**config.mk**
```make
export PLATFORM = asap7
export DESIGN_NAME = argmax_stream_10_16
export DESIGN_NICKNAME = d
export VERILOG_FILES = /design/src/rtl/argmax_stream_10_16.sv
export SDC_FILE = /design/constraint.sdc
export NUM_CORES = 1
export LEC_CHECK = 0
export BUFFER_PORTS_ARGS = -buffer_cell BUFx2_ASAP7_75t_R
export CAP_MARGIN = 20
export CORE_UTILIZATION = 55
export CORNER = WC
export DETAILED_ROUTE_END_ITERATION = 8
export GPL_ROUTABILITY_DRIVEN = 0
export PLACE_DENSITY = 0.77
export SLEW_MARGIN = 0
export SYNTH_ARGS = -nofsm -noshare
export SYNTH_HDL_FRONTEND = slang
export SYNTH_SLANG_ARGS = --single-unit
```
**constraint.sdc**
```tcl
# times in ps, capacitances in fF
create_clock -name clk -period 1090 [get_ports clk]
set_clock_uncertainty 20 [all_clocks]
set_input_delay 218 -clock clk [delete_from_list [all_inputs] [get_ports clk]]
set_output_delay 218 -clock clk [all_outputs]
set_load 5 [all_outputs]
```
**src/rtl/argmax_stream_10_16.sv**
```systemverilog
// rtl/argmax_stream_10_16.sv - streaming argmax classifier over M signed scores per vector
//
// Ports:
//   clk           - single clock, all state changes on the rising edge
//   reset         - asynchronous active-low reset
//   s_data_in_x   - signed score from the upstream layer
//   s_valid_x     - upstream data valid
//   s_ready_x     - block accepts s_data_in_x this cycle
//   m_data_out_y  - signed max score of the completed vector
//   m_index_y     - position (0..M-1) of the max within the vector
//   m_valid_y     - result register holds an unconsumed result
//   m_ready_y     - downstream accepts the result

module argmax_stream_10_16 #(
  parameter int WIDTH = 16,
  parameter int M     = 10,
  parameter int IDXW  = 4
) (
  input  logic                    clk,
  input  logic                    reset,
  input  logic signed [WIDTH-1:0] s_data_in_x,
  input  logic                    s_valid_x,
  output logic                    s_ready_x,
  output logic signed [WIDTH-1:0] m_data_out_y,
  output logic [IDXW-1:0]         m_index_y,
  output logic                    m_valid_y,
  input  logic                    m_ready_y
);

  localparam logic [IDXW-1:0] LAST_IDX = IDXW'(M - 1);

  logic [IDXW-1:0]         r_cnt;
  logic signed [WIDTH-1:0] r_run_max;
  logic [IDXW-1:0]         r_run_idx;
  logic                    r_out_full;
  logic signed [WIDTH-1:0] r_out_data;
  logic [IDXW-1:0]         r_out_idx;

  logic w_last;
  logic w_in_xfer;
  logic w_out_xfer;
  logic w_gt;
  logic w_complete;

  assign w_last     = (r_cnt == LAST_IDX);
  // Only the final element of a vector can stall: it needs a free result slot,
  // which exists if the register is empty or is being drained on this same edge.
  assign s_ready_x  = !w_last || !r_out_full || m_ready_y;
  assign w_in_xfer  = s_valid_x && s_ready_x;
  assign w_out_xfer = r_out_full && m_ready_y;
  // Strict compare so ties keep the earlier (lower) index.
  assign w_gt       = (s_data_in_x > r_run_max);
  assign w_complete = w_in_xfer && w_last;

  always_ff @(posedge clk or negedge reset) begin
    if (!reset) begin
      r_cnt      <= '0;
      r_run_max  <= '0;
      r_run_idx  <= '0;
      r_out_full <= 1'b0;
      r_out_data <= '0;
      r_out_idx  <= '0;
    end else begin
      if (w_in_xfer) begin
        r_cnt <= w_last ? '0 : r_cnt + 1'b1;

        if (r_cnt == '0) begin
          r_run_max <= s_data_in_x;
          r_run_idx <= '0;
        end else if (w_gt) begin
          r_run_max <= s_data_in_x;
          r_run_idx <= r_cnt;
        end
      end

      // The last element's compare goes straight into the result register so
      // the result is visible one cycle after the final handshake.
      if (w_complete) begin
        r_out_data <= w_gt ? s_data_in_x : r_run_max;
        r_out_idx  <= w_gt ? r_cnt : r_run_idx;
        r_out_full <= 1'b1;
      end else if (w_out_xfer) begin
        r_out_full <= 1'b0;
      end
    end
  end

  assign m_valid_y    = r_out_full;
  assign m_data_out_y = r_out_data;
  assign m_index_y    = r_out_idx;

endmodule

```
==> results.py, run 1 <==
metrics = {
    "detailed_routing": {
        "drt_wl_total_um": 1024,
        "drt_iter0_drc": 111,
        "ant_nets": 0,
        "vias_per_cell": 7.432,
        "wl_m2_um": 371,
        "vias": 3805,
        "wl_m3_um": 492,
        "first_pass_iters": 4,
        "drc_errors": 0,
        "m4RoutedLength_um": 131,
        "routedWlPerCell_um": 2.000,
    },
    "synth": {
        "yosys.area.top_type": "DFFASRHQNx1",
        "synthesis.area_um2": 52.43,
        "seq_area_frac_synth_pct": 32.54,
        "avgSynthCellArea_um2": 0.1341,
        "ys_ff_latch": 45,
        "ys_types": 33,
        "async_flop_share_pct": 100.0,
        "synth-main-ff-cell": "DFFASRHQNx1",
        "ys.warnings.count": 1,
        "synth_cells": 391,
        "synth_top_area_share_pct": 32.54,
        "synthTopCellsByArea": "DFFASRHQNx1 33%, OA211x2 7.8%, OA31x2 5.8%, AO21x1 5.2%, OR3x1 4.5%",
    },
    "grt": {
        "first_global_vias": 3507,
        "grt_start_max_net_pins": 44,
        "track_usage_pct": 9.153,
        "grt_overflow": 0,
        "grt_pass1_wl_um": 1659,
    },
    "clock_tree": {
        "clock_sinks": 45,
        "cts_tree": "done",
        "cts_buffer_depth": 2,
        "post-cts-setup-buffers": 0,
        "clk_latency_ps": 87,
        "numCtsBuffers": 5,
        "cts.clk_slew.worst_paths_ps": 72,
        "htree_levels": 2,
        "hold_buffers": 0,
        "clockRootBuffer": "BUFx2",
        "post_cts_resize_count": 0,
    },
    "min_path": {
        "hold_class": "register to register",
    },
    "die": {
        "die_w_um": 11.76,
        "core_um2": 91.85,
        "rows": 35,
        "io_pins": 42,
        "die_h_um": 11.76,
        "start_util_pct": 57.08,
        "dieArea_um2": 138.4,
    },
    "worst_setup_path": {
        "worstPathMaxFanout": 19,
        "ff2ff_path_depth": 6,
        "worstSetupPathType": "register to register",
        "cp-start-kind": "register",
        "regToRegEndpoint": "m_data_out_y[0]$_DFFE_PN0P_",
        "required_ps": 1131,
        "r2r_slack_ps": 327,
        "endpoint": "m_data_out_y[0]$_DFFE_PN0P_",
        "reg2reg_from": "r_cnt[2]$_DFFE_PN0P_",
        "worstPathArrival_ps": 804,
        "startpoint": "r_cnt[2]$_DFFE_PN0P_",
        "end_kind": "register",
    },
    "sta": {
        "setup-violations-final": 0,
        "fin_ws_ps": 326.7,
        "maxSlewViolCount": 0,
        "fmax_mhz": 1310,
        "whs_ps": 61.62,
        "worst_pin_slew_ps": 252.9,
        "period_needed_ps": 763.3,
        "rsz0062_at_grt": "no",
        "fin_crit_sh_pct": 70.03,
        "hold_viol_final": 0,
        "relSlewSlack_pct": 20.98,
        "setup-tns-final_ps": 0,
    },
    "layout": {
        "num-nets-final": 461,
        "finish.instance_area_um2": 55.97,
        "syn_to_final_growth_pct": 6.757,
        "post-route-util_pct": 60.94,
        "layout.cells.non_filler": 512,
        "drive_above_1_share_pct": 34.84,
        "diodes": 0,
    },
    "placed_design": {
        "postPlaceCellArea_um2": 55.35,
        "placed_cells": 504,
        "pre_cts_ws_ps": 253.7,
        "portBuffers": 41,
        "dpl.hpwl_um": 753.3,
    },
    "pwr": {
        "comb_power_share_pct": 61.3,
        "seqPwrFrac_pct": 31.5,
        "p_leak_nw": 475.9,
        "p_int_mw": 0.1487,
        "p_sw_mw": 0.1115,
        "peakVddDrop_uv": 1609,
        "pwr_density_cell_nw_per_um2": 4657,
        "switching_share_pct": 42.78,
        "power_mw": 0.2607,
        "p_clk_share_pct": 7.2,
    },
    "outcome": {
        "status": "finished, final reports clean",
    },
    "run": {
        "maxCapViolCount": 0,
    },
}
logic make-up after synthesis:
group / Yosys count / synth area share [%]
AO/OA/AOI/OAI: 123 / 29.56
AND/OR/NAND/NOR: 119 / 20.63
buffers and inverters: 85 / 11.60
flip-flops: 45 / 32.54
XOR/XNOR: 17 / 5.339
adder cells (fa/ha/maj): 1 / 0.2503
other: 1 / 0.08343
cell usage after synthesis (6+ instances only):
library cell	instances
OR2x2	15
INVx1	38
OA211x2	35
AO21x1	31
OA31x2	14
XNOR2x2	8
OA21x2	13
DFFASRHQNx1	45
OR4x1	19
OR3x1	27
AOI21x1	9
NOR2x1	8
BUFx6f	12
NAND2x1	17
AND2x2	6
BUFx2	29
AND3x1	20
flip-flops by register name, summed over array words and instances (netlist names):
register,flops
r_cnt,4
r_run_max,16
m_valid_y,1
m_index_y,4
m_data_out_y,16
r_run_idx,4
power groups by stage:
stage	logic [mW]	registers [mW]	clock network (mW)
floorplan	0.161	0.0777	0
global placement	0.157	0.0828	0
detailed placement	0.160	0.0833	0
CTS	0.160	0.0820	0.0188
global route	0.167	0.0836	0.0199
finish	0.160	0.0821	0.0187
metal layers:
| layer | GRT usage [%] | part of all wire [%] | up-vias |
|---|---|---|---|
| M1 | - | - | 1425 |
| M2 | 22.65 | 36 | 2089 |
| M3 | 17.74 | 48 | 262 |
| M4 | 2.134 | 13 | 29 |
| M5 | 2.300 | 2.7 | 0 |
| M6 | 0 | 0 | 0 |
| M7 | 0 | 0 | - |
how the worst min path moves through the flow:
stage / depth (start not counted) / from / endpoint
2_1_floorplan: 1 / m_index_y[0]$_DFFE_PN0P_ / m_index_y[0]$_DFFE_PN0P_
3_3_place_gp: 1 / m_index_y[0]$_DFFE_PN0P_ / m_index_y[0]$_DFFE_PN0P_
3_5_place_dp: 1 / m_index_y[0]$_DFFE_PN0P_ / m_index_y[0]$_DFFE_PN0P_
4_1_cts: 1 / m_index_y[0]$_DFFE_PN0P_ / m_index_y[0]$_DFFE_PN0P_
5_1_grt: 1 / m_index_y[0]$_DFFE_PN0P_ / m_index_y[0]$_DFFE_PN0P_
6_report: 1 / m_index_y[0]$_DFFE_PN0P_ / m_index_y[0]$_DFFE_PN0P_
placed cells by master, fill, tap and decap left out:
cell and instances:
NAND2x1 17, NOR2x1 8, AOI22x1 1, AO211x2 2, XNOR2x1 5, OR2x2 15
AO21x1 31, AO31x2 2, INVx3 2, OR3x1 27, AO22x1 4, OA31x2 14
TIEHIx1 45, OR5x1 2, MAJx2 1, AND4x1 5, INVx6 1, AOI211x1 2
DFFASRHQNx1 45, INVx1 38, BUFx2 50, OAI22x1 4, XNOR2x2 8, OR4x1 19
OAI21x1 5, AND2x2 6, OA21x2 13, AO221x1 1, OA211x2 35, AND3x1 20
BUFx3 1, AOI21x1 9, XOR2x2 4
area by class of cell:
cell class	instances	area (um^2)
fillers	501	35.88
clock inverters	3	0.2624
flip-flops and latches	45	17.06
repair buffers	46	3.368
tie cells	45	1.968
inverters	38	1.662
well taps	70	2.041
clock buffers	5	0.3645
multi-input cells	260	29.25
critical path, cell delays in order (launching register included):
cell and delay (ps):
DFFASRHQNx1 144, NAND2x1 31, OR5x1 136, AND3x1 113, NAND2x1 149, BUFx2 85
OA31x2 53
Note: power is estimated with default switching activity, not from simulation.
==> run 2, diff against run 1 <==
--- a/config.mk
+++ b/config.mk
@@ -5,6 +5,7 @@
 export SDC_FILE = /design/constraint.sdc
 export NUM_CORES = 1
 export LEC_CHECK = 0
+export ABC_AREA = 1
 export BUFFER_PORTS_ARGS = -buffer_cell BUFx2_ASAP7_75t_R
 export CAP_MARGIN = 20
 export CORE_UTILIZATION = 55
==> constraint.sdc (replaced) <==
# times in ps, capacitances in fF
create_clock -name clk -period 710 [get_ports clk]
set_clock_uncertainty 20 [all_clocks]
set_input_delay 142 -clock clk [delete_from_list [all_inputs] [get_ports clk]]
set_output_delay 142 -clock clk [all_outputs]
set_load 5 [all_outputs]
==> run 2 against run 1 <==
Die area shrank 0.63%. Cell count increased by 4.3%. Power grew 46%. Critical path type is now register to primary output.
==> results.py, run 2 <==
metrics = {
    "pwr": {
        "pwr_density_cell_nw_per_um2": 6552,
        "p_leak_nw": 491.4,
        "power_mw": 0.3804,
        "peakVddDrop_uv": 1887,
    },
    "layout": {
        "mostFrequentLayoutCell": "NAND2x1",
        "final_cell_mix": "70 x NAND2x1, 60 x INVx1, 51 x BUFx2",
        "syn_to_final_growth_pct": 11.57,
        "drive_above_1_share_pct": 24.14,
        "finish.instance_area_um2": 58.06,
        "diodes": 0,
        "num-nets-final": 483,
        "post-route-util_pct": 63.56,
        "layout.cells.non_filler": 534,
    },
    "clock_tree": {
        "clk_latency_ps": 87,
        "post_cts_resize_count": 0,
        "cts_buffer_depth": 2,
        "htree_levels": 2,
        "hold_buffers": 0,
        "cts.clk_slew.worst_paths_ps": 69,
        "clockRootBuffer": "BUFx2",
        "cts_tree": "done",
        "numCtsBuffers": 5,
        "clock_sinks": 45,
        "post-cts-setup-buffers": 0,
    },
    "placed_design": {
        "dpl.hpwl_um": 673.3,
        "placed_cells": 526,
        "portBuffers": 41,
        "pre_cts_ws_ps": 118.1,
        "postPlaceCellArea_um2": 57.43,
    },
    "sta": {
        "fin_ws_ps": 89.13,
        "relSlewSlack_pct": 27.60,
        "period_needed_ps": 620.9,
        "setup-tns-final_ps": 0,
        "setup-violations-final": 0,
        "hold_viol_final": 0,
        "rsz0062_at_grt": "no",
        "maxSlewViolCount": 0,
        "worst_pin_slew_ps": 231.7,
        "fmax_mhz": 1611,
        "fin_crit_sh_pct": 87.45,
        "whs_ps": 34.64,
    },
    "detailed_routing": {
        "vias": 3407,
        "drt_wl_total_um": 924,
        "routedWlPerCell_um": 1.730,
        "m4RoutedLength_um": 80,
        "wl_m3_um": 452,
        "first_pass_iters": 4,
        "drt_iter0_drc": 58,
        "ant_nets": 0,
        "wl_m2_um": 367,
        "drc_errors": 0,
        "vias_per_cell": 6.380,
    },
    "die": {
        "die_h_um": 11.73,
        "start_util_pct": 56.97,
        "die_w_um": 11.73,
        "rows": 35,
        "dieArea_um2": 137.5,
        "io_pins": 42,
        "core_um2": 91.34,
    },
    "synth": {
        "synth_cells": 380,
        "synth_common_cells": "70 x NAND2x1, 60 x INVx1, 46 x OAI21x1, 45 x DFFASRHQNx1, 23 x AOI21x1",
        "synth_top_area_share_pct": 32.78,
        "synthTopCellsByArea": "DFFASRHQNx1 33%, NAND2x1 12%, OAI21x1 10%, AOI211x1 6.4%, AOI21x1 5.2%",
        "synthesis.area_um2": 52.04,
        "synth-main-ff-cell": "DFFASRHQNx1",
        "async_flop_share_pct": 100.0,
        "yosysMostFrequentCell": "NAND2x1",
        "yosys.area.top_type": "DFFASRHQNx1",
        "ys_types": 30,
        "avgSynthCellArea_um2": 0.1369,
        "seq_area_frac_synth_pct": 32.78,
        "ys.warnings.count": 1,
        "ys_ff_latch": 45,
    },
    "grt": {
        "grt_start_max_net_pins": 34,
        "grt_overflow": 0,
        "first_global_vias": 3340,
        "grt_pass1_wl_um": 1564,
        "track_usage_pct": 8.745,
    },
    "worst_setup_path": {
        "startpoint": "r_cnt[2]$_DFFE_PN0P_",
        "endpoint": "s_ready_x",
        "required_ps": 548,
        "end_kind": "primary output",
        "reg2reg_from": "r_cnt[2]$_DFFE_PN0P_",
        "ff2ff_path_depth": 8,
        "r2r_slack_ps": 105,
        "worstPathArrival_ps": 459,
        "worstPathMaxFanout": 8,
        "regToRegEndpoint": "m_data_out_y[6]$_DFFE_PN0P_",
        "cp-start-kind": "register",
        "worstSetupPathType": "register to primary output",
    },
    "outcome": {
        "status": "finished, final reports clean",
    },
    "min_path": {
        "hold_class": "input pin to register",
    },
    "run": {
        "maxCapViolCount": 0,
    },
}
run 2: kinds of logic after synthesis:
family | share of synthesized area (%)
AOI/OAI and AO/OA | 28.19
buffers and inverters | 9.863
other | 0.08406
xor gates and xnor gates | 7.397
and+or+nand+nor | 20.43
adders and majority gates | 1.261
DFF | 32.78
run 2: power breakdown:
part / switching (mW) / total [mW] / internal [mW]
combinational: 0.136 / 0.229 / 0.0921
clock: 0.0208 / 0.0285 / 0.00770
sequential: 0.0278 / 0.123 / 0.0952
run 2: layout make-up:
type / count / area, um^2
sequential: 45 / 17.06
fill: 521 / 33.29
inverter: 63 / 2.916
clock inverter: 3 / 0.2624
multi-input combinational: 254 / 29.80
tap: 70 / 2.041
clock buffer: 5 / 0.3645
tie: 45 / 1.968
timing repair buffer: 49 / 3.645
run 2: worst max-delay path, cell delays in order (launching register included):
cell	delay [ps]
DFFASRHQNx1	128
INVx3	27
OR4x1	68
OR3x1	85
BUFx2	64
run 2: how the worst min path moves through the flow:
| stage | from | end | slack (ps) | cells past startpoint |
|---|---|---|---|---|
| final | m_ready_y | m_valid_y$_DFFE_PN0P_ | 35 | 2 |
| after global routing | m_ready_y | m_valid_y$_DFFE_PN0P_ | 27 | 2 |
| after CTS | m_ready_y | m_valid_y$_DFFE_PN0P_ | 33 | 2 |
| after detailed placement | m_data_out_y[15]$_DFFE_PN0P_ | m_data_out_y[15]$_DFFE_PN0P_ | 66 | 1 |
| after global placement | m_data_out_y[15]$_DFFE_PN0P_ | m_data_out_y[15]$_DFFE_PN0P_ | 64 | 1 |
| after floorplan | m_data_out_y[15]$_DFFE_PN0P_ | m_data_out_y[15]$_DFFE_PN0P_ | 61 | 1 |
run 2: per-layer routing:
layer	up-vias	track usage, %	part of all wire (%)
M3	167	17.48	49
M4	25	1.852	8.7
M2	1874	21.33	40
M6	0	0	0
M7	-	0	0
M5	0	1.948	2.5
M1	1341	-	-
==> run 3, diff against run 2 <==
--- a/config.mk
+++ b/config.mk
@@ -8,6 +8,7 @@
 export ABC_AREA = 1
 export BUFFER_PORTS_ARGS = -buffer_cell BUFx2_ASAP7_75t_R
 export CAP_MARGIN = 20
+export CORE_ASPECT_RATIO = 0.75
 export CORE_UTILIZATION = 55
 export CORNER = WC
 export DETAILED_ROUTE_END_ITERATION = 8
==> run 3 against run 2 <==
Combinational power is essentially flat. Die area up 0.30%. Register-to-register slack worse by 6 ps. Sequential share of layout area grew 0.11 points. Critical path depth up 4. Critical endpoint is now m_data_out_y[14]$_DFFE_PN0P_. Largest power group unchanged.
==> results.py, run 3 (same netlist as run 2, synthesis figures left out) <==
metrics = {
    "layout": {
        "num-nets-final": 482,
        "drive_above_1_share_pct": 23.97,
        "fill_cells": 480,
        "post-route-util_pct": 63.88,
        "syn_to_final_growth_pct": 11.15,
        "final_cell_mix": "70 x NAND2x1, 60 x INVx1, 48 x BUFx2",
        "mostFrequentLayoutCell": "NAND2x1",
        "diodes": 0,
        "finish.instance_area_um2": 57.84,
        "layout.cells.non_filler": 523,
    },
    "detailed_routing": {
        "first_pass_iters": 4,
        "routedWlPerCell_um": 1.809,
        "ant_nets": 0,
        "drt_wl_total_um": 946,
        "vias_per_cell": 6.700,
        "vias": 3504,
        "drt_iter0_drc": 51,
        "drc_errors": 0,
    },
    "worst_setup_path": {
        "end_kind": "register",
        "critPathMaxStageDelay_ps": 117,
        "r2r_slack_ps": 100,
        "crit_path_frequent_cell": "NAND2x2",
        "reg2reg_from": "r_cnt[2]$_DFFE_PN0P_",
        "required_ps": 770,
        "worstPathMaxFanout": 23,
        "worstPathArrival_ps": 671,
        "worstSetupPathType": "register to register",
        "critPathSlowestCell": "DFFASRHQNx1",
        "cp-start-kind": "register",
        "crit_path_cell_trace": "INVx3, OR4x1, OR3x1, AND2x4, NAND2x2, INVx8, OAI21x1, NAND2x2",
        "startpoint": "r_cnt[2]$_DFFE_PN0P_",
    },
    "die": {
        "io_pins": 42,
        "core_um2": 90.54,
        "die_h_um": 10.42,
        "dieArea_um2": 137.9,
        "die_w_um": 13.23,
        "start_util_pct": 57.47,
        "rows": 30,
    },
    "sta": {
        "fin_ws_ps": 99.64,
        "rsz0062_at_grt": "no",
        "hold_viol_final": 0,
        "setup-tns-final_ps": 0,
        "maxSlewViolCount": 0,
        "fin_crit_sh_pct": 85.97,
        "fmax_mhz": 1638,
        "whs_ps": 44.86,
        "relSlewSlack_pct": 25.25,
        "worst_pin_slew_ps": 239.2,
        "setup-violations-final": 0,
        "period_needed_ps": 610.4,
    },
    "pwr": {
        "power_mw": 0.3874,
        "peakVddDrop_uv": 3219,
        "pwr_density_cell_nw_per_um2": 6697,
        "p_leak_nw": 492.0,
    },
    "placed_design": {
        "placed_cells": 515,
        "pre_cts_ws_ps": 108.3,
        "postPlaceCellArea_um2": 57.01,
        "portBuffers": 41,
        "dpl.hpwl_um": 672.2,
    },
    "clock_tree": {
        "clock_sinks": 45,
        "clockRootBuffer": "BUFx4",
        "hold_buffers": 0,
        "cts.clk_slew.worst_paths_ps": 40,
        "cts_tree": "done",
        "post_cts_resize_count": 0,
        "cts_buffer_depth": 2,
        "clk_latency_ps": 85,
        "post-cts-setup-buffers": 0,
        "numCtsBuffers": 5,
        "htree_levels": 2,
    },
    "grt": {
        "busiest_layer": "M2",
        "use_m3_pct": 17.18,
        "grt_pass1_wl_um": 1576,
        "track_usage_pct": 8.775,
        "grt_overflow": 0,
        "first_global_vias": 3305,
        "use_m2_pct": 20.83,
        "grt_start_max_net_pins": 32,
        "use_m4_pct": 2.629,
    },
    "min_path": {
        "hold_class": "input pin to register",
        "min_from": "m_ready_y",
    },
    "run": {
        "maxCapViolCount": 0,
    },
    "outcome": {
        "status": "finished, final reports clean",
    },
}
==> run 3: cell types whose count changed in the layout (fill, tap and decap cells not counted) <==
cell   delta
INVx5     -1
INVx4     -1
BUFx4     +5
BUFx5     -1
BUFx3     -1
BUFx2     -3
BUFx8     +1
==> run 3: cell type report <==
class                           instances  area, um^2  area share, %
Sequential cell                        45       17.06          29.49
Multi-Input combinational cell        254       29.80          51.53
Timing Repair Buffer                   48       3.514          6.075
Clock inverter                          1     0.07290         0.1260
Tie cell                               45       1.968          3.403
Inverter                               63       2.916          5.042
Tap cell                               60       1.750          3.025
Clock buffer                            7      0.7582          1.311
==> run 3: critical path, delay by kind of cell, from the launching register on <==
kind,cells,cell delay [ps]
buffers and inverters,2,101
AO/OA/AOI/OAI,1,34
flip-flops,1,117
AND/OR/NAND/NOR,5,322
==> run 3: path summary, 6_finish.rpt <==
path                                           endpoint  cells after the start
max reg2reg                m_data_out_y[14]$_DFFE_PN0P_                      8
min in group asynchronous  m_data_out_y[13]$_DFFE_PN0P_                      1
min reg2reg                m_data_out_y[15]$_DFFE_PN0P_                      1
min                               m_valid_y$_DFFE_PN0P_                      2
max in group asynchronous      r_run_max[3]$_DFFE_PN0P_                      2
max                        m_data_out_y[14]$_DFFE_PN0P_                      8
==> run 3: where the power goes <==
part           internal, mW  switching, mW  total (mW)
clock network        0.0152         0.0196      0.0348
registers            0.0953         0.0283       0.124
logic                0.0918          0.137       0.229
total                 0.202          0.184       0.387
==> run 3: layer usage <==
| layer | part of all wire (%) | vias to the layer above | routed length [um] |
|---|---|---|---|
| M1 | - | 1339 | - |
| M2 | 38 | 1935 | 363 |
| M3 | 48 | 199 | 457 |
| M4 | 10 | 31 | 96 |
| M5 | 3.0 | 0 | 28 |
| M6 | 0 | 0 | 0 |
| M7 | 0 | - | 0 |
